===== src/rtl/mau_pkg.sv =====
// Shared state encoding, op codes and default widths for the memory access unit.
package mau_pkg;

   typedef enum logic [1:0] {
      StIdle,
      StIssue,
      StWait,
      StResp
   } mau_state_e;

   localparam logic OP_LOAD  = 1'b0;
   localparam logic OP_STORE = 1'b1;

   localparam int unsigned DefDataW = 16;
   localparam int unsigned DefAddrW = 3;

endpackage


===== src/rtl/mem_access_unit.sv =====
// Load/store sequencer in front of the data memory: one request at a time, loads answer
// over a valid/ready response. Optional MAU_BOUNDS_CHECK_EN faults out-of-range addresses.
module mem_access_unit
   import mau_pkg::*;
#(
   parameter int unsigned DATA_W  = DefDataW,
   parameter int unsigned ADDR_W  = DefAddrW,
   parameter int unsigned MEM_LAT = 1
) (
   input  logic              clk_i,
   input  logic              rst_i,
   input  logic              req_valid_i,
   output logic              req_ready_o,
   input  logic              req_we_i,
   input  logic [DATA_W-1:0] req_addr_i,
   input  logic [DATA_W-1:0] req_wdata_i,
   input  logic [2:0]        req_rd_i,
   output logic              mem_load_o,
   output logic              mem_store_o,
   output logic [ADDR_W-1:0] mem_addr_o,
   output logic [DATA_W-1:0] mem_wdata_o,
   input  logic [DATA_W-1:0] mem_rdata_i,
   output logic              resp_valid_o,
   input  logic              resp_ready_i,
   output logic [DATA_W-1:0] resp_data_o,
   output logic [2:0]        resp_rd_o,
   output logic              resp_err_o,
   output logic              st_done_o
);

   // MEM_LAT is at most 4, so the remaining-wait count fits in two bits.
   localparam int unsigned CntW = 2;

   mau_state_e        state_q;
   logic              we_q;
   logic [CntW-1:0]   cnt_q;
   logic              req_ready_q;
   logic              mem_load_q;
   logic              mem_store_q;
   logic [ADDR_W-1:0] mem_addr_q;
   logic [DATA_W-1:0] mem_wdata_q;
   logic              resp_valid_q;
   logic [DATA_W-1:0] resp_data_q;
   logic [2:0]        resp_rd_q;
   logic              resp_err_q;
   logic              st_done_q;
   logic              req_fault;

`ifdef MAU_BOUNDS_CHECK_EN
   assign req_fault  = |req_addr_i[DATA_W-1:ADDR_W];
   assign resp_err_o = resp_err_q;
`else
   logic unused_bounds;
   assign req_fault     = 1'b0;
   assign resp_err_o    = 1'b0;
   assign unused_bounds = ^{req_addr_i[DATA_W-1:ADDR_W], resp_err_q};
`endif

   // Strobes are set on the accept edge so they are high exactly during the ISSUE cycle.
   always_ff @(posedge clk_i or posedge rst_i) begin
      if (rst_i) begin
         state_q      <= StIdle;
         we_q         <= 1'b0;
         cnt_q        <= '0;
         req_ready_q  <= 1'b1;
         mem_load_q   <= 1'b0;
         mem_store_q  <= 1'b0;
         mem_addr_q   <= '0;
         mem_wdata_q  <= '0;
         resp_valid_q <= 1'b0;
         resp_data_q  <= '0;
         resp_rd_q    <= '0;
         resp_err_q   <= 1'b0;
         st_done_q    <= 1'b0;
      end else begin
         mem_load_q  <= 1'b0;
         mem_store_q <= 1'b0;
         st_done_q   <= 1'b0;
         unique case (state_q)
            StIdle: begin
               if (req_valid_i) begin
                  req_ready_q <= 1'b0;
                  we_q        <= req_we_i;
                  mem_addr_q  <= req_addr_i[ADDR_W-1:0];
                  mem_wdata_q <= req_wdata_i;
                  resp_rd_q   <= req_rd_i;
                  if (req_fault) begin
                     resp_valid_q <= 1'b1;
                     resp_err_q   <= 1'b1;
                     resp_data_q  <= '0;
                     // Faulting store still passes through ISSUE for its one-cycle response.
                     state_q      <= (req_we_i == OP_STORE) ? StIssue : StResp;
                  end else begin
                     mem_store_q <= (req_we_i == OP_STORE);
                     st_done_q   <= (req_we_i == OP_STORE);
                     mem_load_q  <= (req_we_i == OP_LOAD);
                     state_q     <= StIssue;
                  end
               end
            end
            StIssue: begin
               resp_valid_q <= 1'b0;
               resp_err_q   <= 1'b0;
               if (we_q == OP_STORE) begin
                  req_ready_q <= 1'b1;
                  state_q     <= StIdle;
               end else begin
                  cnt_q   <= CntW'(MEM_LAT - 1);
                  state_q <= StWait;
               end
            end
            StWait: begin
               if (cnt_q == '0) begin
                  resp_data_q  <= mem_rdata_i;
                  resp_valid_q <= 1'b1;
                  state_q      <= StResp;
               end else begin
                  cnt_q <= cnt_q - 1'b1;
               end
            end
            StResp: begin
               if (resp_ready_i) begin
                  resp_valid_q <= 1'b0;
                  resp_err_q   <= 1'b0;
                  req_ready_q  <= 1'b1;
                  state_q      <= StIdle;
               end
            end
            default: begin
               req_ready_q <= 1'b1;
               state_q     <= StIdle;
            end
         endcase
      end
   end

   assign req_ready_o  = req_ready_q;
   assign mem_load_o   = mem_load_q;
   assign mem_store_o  = mem_store_q;
   assign mem_addr_o   = mem_addr_q;
   assign mem_wdata_o  = mem_wdata_q;
   assign resp_valid_o = resp_valid_q;
   assign resp_data_o  = resp_data_q;
   assign resp_rd_o    = resp_rd_q;
   assign st_done_o    = st_done_q;

endmodule


===== config.mk =====
export PLATFORM = ihp-sg13g2
export DESIGN_NAME = mem_access_unit
export DESIGN_NICKNAME = d
export VERILOG_FILES = /design/src/rtl/mau_pkg.sv /design/src/rtl/mem_access_unit.sv
export SDC_FILE = /design/constraint.sdc
export NUM_CORES = 1
export LEC_CHECK = 0
export BUFFER_PORTS_ARGS = -buffer_cell sg13g2_buf_2
export CAP_MARGIN = 5
export CORE_ASPECT_RATIO = 1.5
export CORE_MARGIN = 30
export CORE_UTILIZATION = 40
export CTS_BUF_LIST = sg13g2_buf_8
export DETAILED_ROUTE_END_ITERATION = 8
export GPL_TIMING_DRIVEN = 1
export PLACE_DENSITY = 0.79
export SLEW_MARGIN = 40
export SYNTH_ARGS = -nofsm -noshare
export SYNTH_HDL_FRONTEND = slang
export SYNTH_SLANG_ARGS = --single-unit

===== constraint.sdc =====
create_clock -name clk_i -period 1.8 [get_ports clk_i]
set_clock_uncertainty 0.1 [all_clocks]
set_input_delay 0.18 -clock clk_i [delete_from_list [all_inputs] [get_ports clk_i]]
set_output_delay 0.18 -clock clk_i [all_outputs]
set_load 0.02 [all_outputs]

==> results of run 1 <==
==> sequential cells by signal (all words and copies together), names as in the netlist <==
signal and flops:
cnt_q 2, mem_addr_o 3, mem_load_o 1, mem_wdata_o 16, req_ready_o 1, resp_data_o 16, resp_rd_o 3, resp_valid_o 1
st_done_o 1, state_q 2, we_q 1
==> cells in the final DEF (no fill, tap or decap), types with 3 or more instances in the layout <==
cell / synthesis / final
sg13g2_nor2_1: 3 / 3
sg13g2_buf_2: 0 / 85
sg13g2_buf_8: 3 / 9
sg13g2_o21ai_1: 6 / 6
sg13g2_inv_1: 5 / 6
sg13g2_buf_1: 2 / 14
sg13g2_dfrbpq_1: 47 / 47
sg13g2_mux2_1: 39 / 39
==> cells by family after synthesis <==
kind of cell,Yosys count,share of synthesized area
buffers and inverters,12,0.0420
other,1,0.00215
flip-flops,47,0.683
multiplexers,39,0.210
AO/OA/AOI/OAI,9,0.0247
AND/OR/NAND/NOR,14,0.0387
==> through the flow <==
stage	instance area (sq um)	hold WS (ps)	power [mW]	setup WS [ps]
after floorplan	3370	133	3.09	491
after CTS	4350	27.3	4.20	473
after global placement	4130	170	3.55	501
after detailed placement	4130	168	3.57	480
final	4350	34.4	4.15	498
after global routing	4350	22.4	4.34	387
==> per-layer routing <==
| metal | part of all wire | track usage | vias to the layer above |
|---|---|---|---|
| Metal1 | - | - | 660 |
| Metal2 | 0.53 | 0.110 | 554 |
| Metal3 | 0.47 | 0.0771 | 2 |
| Metal4 | 0.00067 | 0 | 0 |
| Metal5 | 0 | 0 | - |
==> worst max-delay path, cell delays in order, from the launching register on <==
cell	delay [ps]
sg13g2_dfrbpq_1	240
sg13g2_nor2_1	110
sg13g2_and2_1	250
sg13g2_buf_1	260
sg13g2_mux2_1	220
==> how the worst min path moves through the flow <==
| stage | slack, ps | endpoint | depth (start not counted) |
|---|---|---|---|
| after detailed placement | 170 | cnt_q[1] | 2 |
| after CTS | 30 | mem_load_o | 2 |
| after global routing | 20 | mem_load_o | 2 |
| after floorplan | 130 | mem_load_o | 1 |
| final | 30 | mem_load_o | 2 |
| after global placement | 170 | cnt_q[1] | 2 |
==> cell type report <==
type                            count  area share
Clock buffer                        9      0.0488
Tie cell                            1     0.00167
Sequential cell                    47       0.529
Inverter                            5     0.00626
Timing Repair Buffer               99       0.201
Multi-Input combinational cell     62       0.212
Clock inverter                      1     0.00125
==> report_power, final <==
part | internal [mW] | switching (mW)
Sequential | 2.09 | 0.168
Combinational | 0.636 | 0.637
Clock | 0.369 | 0.244
Total | 3.10 | 1.05
==> flow_summary.json, run 1 <==
{
  "type_of_the_worst_setup_path": "flip-flop to flip-flop",
  "cts_repair_resize_count": 0,
  "insertion_delay_ps": 170,
  "die_w_um": 135,
  "routed_wl_mm": 7.47,
  "postCtsSetupBuffers": 0,
  "pin_count": 100,
  "clock_tree_from_tritoncts": "done",
  "grt_setup_unrepaired": "false",
  "p_leak_nw": 267,
  "groute.usage.overall": 0.0458,
  "grt_antenna_before_repair": 0,
  "drcViolationCount": 0,
  "cts_stage_hold_buffer_count": 0,
  "numCtsBuffers": 9,
  "clock_path_buffers": 2,
  "metal3_length_mm": 3.49,
  "final_max_slew_viol_count": 0,
  "synth_ff_type": "sg13g2_dfrbpq_1",
  "worst_setup_path_startpoint": "state_q[0]",
  "tapCellCount": 0,
  "clock-sinks": 47,
  "worst-slew-pin-transition_ps": 232,
  "critical_path.reg2reg.endpoint": "mem_wdata_o[11]",
  "synthTopCellsByArea": "sg13g2_dfrbpq_1 68%, sg13g2_mux2_1 21%, sg13g2_buf_8 2.1%",
  "clockRootBuffer": "sg13g2_buf_8",
  "vdd_drop_max_mv": 5.01,
  "drtPass1Iterations": 3,
  "power.density_cell_area_nw_per_um2": 954,
  "min-delay-start": "req_we_i",
  "detailed_place_hpwl_mm": 6.33,
  "synthMostInstantiatedCell": "sg13g2_dfrbpq_1",
  "endpoint_kind": "flip-flop",
  "fp.coreArea_sq_um": 8160,
  "htreeDepth": 3,
  "postSynthNetCount": 178,
  "synth_warnings": 1,
  "initial_core_util": 0.414,
  "post_synth_most_frequent_cells": "47 x sg13g2_dfrbpq_1, 39 x sg13g2_mux2_1, 6 x sg13g2_o21ai_1",
  "die-area_sq_um": 23300,
  "port-buffer-count": 85,
  "syn-instance-count": 122,
  "fp-row-count": 29,
  "synth.ff_latch_count": 47,
  "fin_crit_ps": 1300,
  "via_per_inst": 5.43,
  "max_transition_margin": 0.908,
  "yosys.area.top_type": "sg13g2_dfrbpq_1",
  "final_util": 0.533,
  "fillerInstances": 449,
  "maxClockFrequency_ghz": 0.768,
  "max-cap-violations": 0,
  "route.detailed.wl_per_inst_um": 33.4,
  "route.vias.total": 1216,
  "total_area_of_multi_input_combinational_cells_sq_um": 922,
  "cell_area_synth_sq_um": 3370,
  "finish.net_count": 281,
  "reg2regPathDepth": 4,
  "post_synth.cell_area_avg_sq_um": 27.6,
  "die_y_um": 172,
  "register_to_register_setup_slack_ps": 500,
  "critical_path_peak_fanout": 8,
  "outcome": "finished, final reports clean",
  "critical_path_start_type": "flip-flop",
  "synth.distinct_cells": 19,
  "diodes": 0,
  "numPlacedInstances": 214,
  "timing.critical_path.required_ps": 1750,
  "crit_arrival_ps": 1250,
  "initialDrtViolationCount": 32,
  "timing.final.setup_violations": 0,
  "grt.overflow.total": 0,
  "timing_hold_violations_final": 0,
  "grt_start_max_net_pins": 9,
  "instances_no_fill": 224,
  "worstHoldPathType": "input port to flip-flop",
  "grt_pass1_wl_mm": 10.6,
  "drv_fanout": 0,
  "wl_metal2_mm": 3.98,
  "layout-area-overhead-vs-synth_pct": 28.9,
  "detailroute.wirelength.metal4_um": 5,
  "final_total_negative_setup_slack_ps": 0,
  "post_route_cells_drive_above_1_share": 0.424,
  "layout.area.seq_sq_um": 2300,
  "cp-endpoint": "mem_wdata_o[11]",
  "crit_share_post_route": 0.723,
  "route.antenna.remaining_nets": 0,
  "cts.reportedPaths.clkPinSlew_ps": 30,
  "critical_path.reg2reg.startpoint": "state_q[0]",
  "ys_seq_area_frac": 0.683,
  "first_global_vias": 1428,
  "final_weighted_congestion_of_routability_driven_global_placement": 0.562,
  "synth_largest_type_area_fraction": 0.683
}
Power figures use the tool's default switching activity.
==> inputs of run 2 (changes only) <==
==> constraint.sdc (replaced) <==
create_clock -name clk_i -period 1.4 [get_ports clk_i]
set_clock_uncertainty 0.1 [all_clocks]
set_input_delay 0.14 -clock clk_i [delete_from_list [all_inputs] [get_ports clk_i]]
set_output_delay 0.14 -clock clk_i [all_outputs]
set_load 0.02 [all_outputs]
==> run 2 against run 1 <==
  * Total power is 29% higher
  * Register-to-register slack worse by 280 ps
  * Utilization rose by 0.49 points
  * Worst setup slack worse by 280 ps
  * Largest power group unchanged
  * First-iteration DRC count up 110%
  * Global-route usage rose by 0.053 points
  * Combinational power rose by 30%
  * Die area is the same
  * Highest routed layer unchanged
==> flow_summary.json, run 2 (same netlist as run 1, synthesis figures left out) <==
{
  "power.switching_mw": 1.33,
  "die-area_sq_um": 23300,
  "pin_count": 100,
  "critical_path.reg2reg.endpoint": "resp_rd_o[2]",
  "max_transition_margin": 0.908,
  "crit_share_post_route": 0.842,
  "timing.final.setup_violations": 0,
  "final_weighted_congestion_of_routability_driven_global_placement": 0.564,
  "first_global_vias": 1353,
  "power.density_cell_area_nw_per_um2": 1220,
  "groute.usage.overall": 0.0463,
  "crit_arrival_ps": 1130,
  "detailed_place_hpwl_mm": 6.36,
  "whs_endpoint": "mem_wdata_o[6]",
  "fp.coreArea_sq_um": 8160,
  "route.detailed.wl_per_inst_um": 33.4,
  "reg2regPathDepth": 4,
  "clock-sinks": 47,
  "timing_hold_violations_final": 0,
  "grt_antenna_before_repair": 0,
  "power.share.clock": 0.147,
  "drtPass1Iterations": 3,
  "vdd_drop_max_mv": 5.64,
  "instances_no_fill": 223,
  "final_max_slew_viol_count": 0,
  "clock_path_buffers": 2,
  "clock_tree_from_tritoncts": "done",
  "finish.net_count": 280,
  "initial_core_util": 0.414,
  "die_y_um": 172,
  "fin_worst_hold_slack_ps": 55.6,
  "fin_crit_ps": 1180,
  "final_total_negative_setup_slack_ps": 0,
  "tapCellCount": 0,
  "cts.reportedPaths.clkPinSlew_ps": 30,
  "critical_path.reg2reg.startpoint": "state_q[0]",
  "grt_start_max_net_pins": 9,
  "initialDrtViolationCount": 67,
  "route.antenna.remaining_nets": 0,
  "outcome": "finished, final reports clean",
  "postCtsSetupBuffers": 0,
  "drcViolationCount": 0,
  "fp-row-count": 29,
  "post-layout-total-power_mw": 5.34,
  "power_frac_seq": 0.543,
  "htreeDepth": 3,
  "dpl-instance-area_sq_um": 4150,
  "grt_pass1_wl_mm": 10.7,
  "numPlacedInstances": 212,
  "power_frac_comb": 0.309,
  "critical_path_peak_fanout": 8,
  "via_per_inst": 5.30,
  "diodes": 0,
  "max-cap-violations": 0,
  "p_leak_nw": 268,
  "timing.critical_path.required_ps": 1350,
  "switching_power_share_of_the_total": 0.249,
  "hold_path_depth": 2,
  "min-delay-start": "req_wdata_i[6]",
  "clockRootBuffer": "sg13g2_buf_8",
  "type_of_the_worst_setup_path": "flip-flop to flip-flop",
  "layout.cells.most_common_list": "88 x sg13g2_buf_2, 47 x sg13g2_dfrbpq_1, 39 x sg13g2_mux2_1",
  "port-buffer-count": 85,
  "worst-slew-pin-transition_ps": 232,
  "die_w_um": 135,
  "postLayoutCellArea_sq_um": 4390,
  "post_route_cells_drive_above_1_share": 0.448,
  "register_to_register_setup_slack_ps": 220,
  "p_int_mw": 4.01,
  "layout_commonest_cell": "sg13g2_buf_2",
  "fillerInstances": 440,
  "grt_setup_unrepaired": "false",
  "critical_path_start_type": "flip-flop",
  "routed_wl_mm": 7.45,
  "grt.overflow.total": 0,
  "layout-area-overhead-vs-synth_pct": 30.1,
  "worstHoldPathType": "input port to flip-flop",
  "drv_fanout": 0,
  "route.vias.total": 1183,
  "numCtsBuffers": 9,
  "maxClockFrequency_ghz": 0.848,
  "endpoint_kind": "flip-flop",
  "insertion_delay_ps": 170
}
-- run 2: cell count changes in the layout (fill, tap and decap cells not counted) --
cell,change
sg13g2_buf_1,-7
sg13g2_buf_8,+2
sg13g2_dlygate4sd3_1,+1
sg13g2_buf_2,+3
-- run 2: metal layers --
metal | vias to the layer above | wire (um) | global-route usage
Metal1 | 660 | - | -
Metal2 | 519 | 4070 | 0.116
Metal3 | 4 | 3370 | 0.0743
Metal4 | 0 | 6 | 0
Metal5 | - | 0 | 0
-- run 2: what timing repair did --
action / CTS / global route
resized for setup: 0 / 0
hold endpoints to repair: 1 / 0
hold buffers: 1 / 0
setup endpoints to repair: 0 / 0
-- run 2: cell type report --
type / count / area, sq um / area share
sequential: 47 / 2300 / 0.525
timing repair buffer: 98 / 913 / 0.208
clock inverter: 1 / 5.44 / 0.00124
multi-input combinational: 62 / 922 / 0.210
tie: 1 / 7.26 / 0.00165
clock buffer: 9 / 212 / 0.0484
inverter: 5 / 27.2 / 0.00620
-- run 2: worst max-delay path by stage --
stage / from / to / slack, ps / cells after the start
4_1_cts: state_q[0] / mem_wdata_o[12] / 200 / 4
6_report: state_q[0] / resp_rd_o[2] / 220 / 4
5_1_grt: state_q[0] / mem_wdata_o[13] / 110 / 4
3_3_place_gp: state_q[0] / mem_addr_o[0] / 230 / 4
2_1_floorplan: rst_i / cnt_q[0] / 130 / 1
3_5_place_dp: state_q[0] / mem_wdata_o[12] / 210 / 4
-- run 2: worst max-delay path, cell delays in order, from the launching register on --
cell	delay, ps
sg13g2_dfrbpq_1	230
sg13g2_nor2_1	100
sg13g2_and2_1	180
sg13g2_buf_1	240
sg13g2_mux2_1	210
-- run 2: power by group through the flow --
stage          sequential [mW]  clock [mW]  combinational (mW)
2_1_floorplan             3.21           0               0.754
3_3_place_gp              2.93           0                1.66
3_5_place_dp              2.92           0                1.69
4_1_cts                   2.91       0.816                1.69
5_1_grt                   2.96       0.868                1.79
6_report                  2.90       0.787                1.65
-- run 2: metrics by stage --
step	setup WS [ps]	utilization
6_report	221	0.538
2_1_floorplan	131	-
3_5_place_dp	207	0.509
5_1_grt	113	0.538
3_3_place_gp	230	0.509
4_1_cts	199	0.538
==> inputs of run 3 (changes only) <==
==> constraint.sdc (replaced) <==
create_clock -name clk_i -period 1.1 [get_ports clk_i]
set_clock_uncertainty 0.1 [all_clocks]
set_input_delay 0.11 -clock clk_i [delete_from_list [all_inputs] [get_ports clk_i]]
set_output_delay 0.11 -clock clk_i [all_outputs]
set_load 0.02 [all_outputs]
==> run 3 against run 2 <==
  * Combinational power is 38% higher
  * Sequential power is 27% higher
  * Clock power is 26% higher
  * Worst setup slack worse by 140 ps
  * Wire length is 1.0% higher
  * Sequential share of layout area is 1.4 points lower
  * Total power is 30% higher
  * Largest power group unchanged
  * Global-route usage hardly changed
  * Fmax is 16% higher
  * Utilization is 1.5 points higher
==> flow_summary.json, run 3 (same netlist as run 1, synthesis figures left out) <==
{
  "drv_fanout": 0,
  "power_frac_seq": 0.530,
  "pin_count": 100,
  "postLayoutCellArea_sq_um": 4510,
  "reg2regPathDepth": 5,
  "cts.reportedPaths.clkPinSlew_ps": 30,
  "timing.final.setup_violations": 0,
  "max-cap-violations": 0,
  "detailed_place_hpwl_mm": 6.46,
  "grt_pass1_wl_mm": 10.6,
  "initial_core_util": 0.414,
  "wl_metal2_mm": 4.35,
  "power_frac_comb": 0.327,
  "initialDrtViolationCount": 36,
  "critical_path.reg2reg.startpoint": "state_q[0]",
  "crit_share_post_route": 0.924,
  "critical_path_start_type": "flip-flop",
  "layout-area-overhead-vs-synth_pct": 33.8,
  "fin_crit_ps": 1020,
  "min-delay-start": "req_wdata_i[1]",
  "die_w_um": 135,
  "finish.net_count": 287,
  "endpoint_kind": "flip-flop",
  "grt.overflow.total": 0,
  "grt_antenna_before_repair": 0,
  "die_y_um": 172,
  "die-area_sq_um": 23300,
  "critical_path_peak_fanout": 8,
  "timing.critical_path.required_ps": 1050,
  "post_route_cells_drive_above_1_share": 0.465,
  "grt_start_max_net_pins": 9,
  "max_transition_margin": 0.920,
  "final_total_negative_setup_slack_ps": 0,
  "type_of_the_worst_setup_path": "flip-flop to flip-flop",
  "port-buffer-count": 85,
  "route.antenna.remaining_nets": 0,
  "insertion_delay_ps": 170,
  "timing_hold_violations_final": 0,
  "dr.max_layer_used": "Metal4",
  "clock_tree_from_tritoncts": "done",
  "metal3_length_mm": 3.17,
  "fp.coreArea_sq_um": 8160,
  "outcome": "finished, final reports clean",
  "drcViolationCount": 0,
  "cts_repair_resize_count": 0,
  "dp_worst_setup_slack_ps": 38.7,
  "hold_path_depth": 2,
  "power.density_cell_area_nw_per_um2": 1540,
  "clockRootBuffer": "sg13g2_buf_8",
  "worstHoldPathType": "input port to flip-flop",
  "groute.usage.overall": 0.0460,
  "clock-sinks": 47,
  "tapCellCount": 0,
  "via_per_inst": 5.21,
  "register_to_register_setup_slack_ps": 80,
  "post-route-worst-setup-slack_ps": 83.6,
  "htreeDepth": 3,
  "crit_arrival_ps": 970,
  "critical_path.reg2reg.endpoint": "mem_wdata_o[6]",
  "whs_endpoint": "mem_wdata_o[1]",
  "grt_setup_unrepaired": "false",
  "p_int_mw": 5.22,
  "final_weighted_congestion_of_routability_driven_global_placement": 0.556,
  "layout_commonest_cell": "sg13g2_buf_2",
  "fp-row-count": 29,
  "vdd_drop_max_mv": 28.5,
  "power.switching_mw": 1.71,
  "numPlacedInstances": 218,
  "numCtsBuffers": 9,
  "p_leak_nw": 263,
  "worst-slew-pin-transition_ps": 201,
  "clock_path_buffers": 2,
  "instances_no_fill": 230,
  "routed_wl_mm": 7.53,
  "route.detailed.wl_per_inst_um": 32.7,
  "route.vias.total": 1199,
  "diodes": 0,
  "drtPass1Iterations": 3,
  "layout.cells.most_common_list": "88 x sg13g2_buf_2, 47 x sg13g2_dfrbpq_1, 39 x sg13g2_mux2_1",
  "power.share.clock": 0.143,
  "switching_power_share_of_the_total": 0.247,
  "maxClockFrequency_ghz": 0.984,
  "dpl-instance-area_sq_um": 4260,
  "final_max_slew_viol_count": 0,
  "detailroute.wirelength.metal4_um": 11,
  "first_global_vias": 1338
}
[run 3: area by class of cell]
class | count | area, sq um
Sequential cell | 47 | 2300
Clock buffer | 9 | 212
Inverter | 5 | 29.0
Tie cell | 1 | 7.26
Multi-Input combinational cell | 62 | 922
Timing Repair Buffer | 105 | 1030
Clock inverter | 1 | 5.44
Fill cell | 436 | 3640
[run 3: worst max-delay path: stages, from the launching register on]
cell             delay, ps
sg13g2_dfrbpq_1        200
sg13g2_nor2_1           90
sg13g2_and2_1          160
sg13g2_buf_8           110
sg13g2_buf_8            90
sg13g2_mux2_1          150
[run 3: worst max path at each step]
stage                from         endpoint
2_1_floorplan  state_q[0]    mem_addr_o[0]
3_3_place_gp     cnt_q[0]   resp_data_o[8]
3_5_place_dp     cnt_q[0]  resp_data_o[15]
4_1_cts          cnt_q[0]  resp_data_o[15]
5_1_grt        state_q[0]   mem_wdata_o[6]
6_report       state_q[0]   mem_wdata_o[6]
[run 3: timing repair]
action / in CTS / in global routing
hold buffers: 1 / 0
setup buffers: 0 / 1
endpoints found under the setup margin: 0 / 8
hold endpoints to repair: 2 / 0
[run 3: metal layers]
metal | global-route usage | up-vias
Metal2 | 0.121 | 523
Metal3 | 0.0695 | 4
Metal1 | - | 672
Metal4 | 0 | 0
Metal5 | 0 | -
[run 3: stage by stage]
stage | total power, mW | util | hold WS (ps)
floorplan | 5.05 | - | 62.8
global placement | 5.96 | 0.523 | 141
detailed placement | 6.00 | 0.523 | 143
CTS | 7.00 | 0.552 | 14.6
global route | 7.28 | 0.553 | 10.7
finish | 6.94 | 0.553 | 27.2
[run 3: power by group through the flow]
stage	Sequential, mW	Clock, mW	Combinational, mW
2_1_floorplan	4.09	0	0.960
3_3_place_gp	3.70	0	2.26
3_5_place_dp	3.71	0	2.28
4_1_cts	3.70	1.01	2.29
5_1_grt	3.75	1.08	2.45
6_report	3.68	0.991	2.27
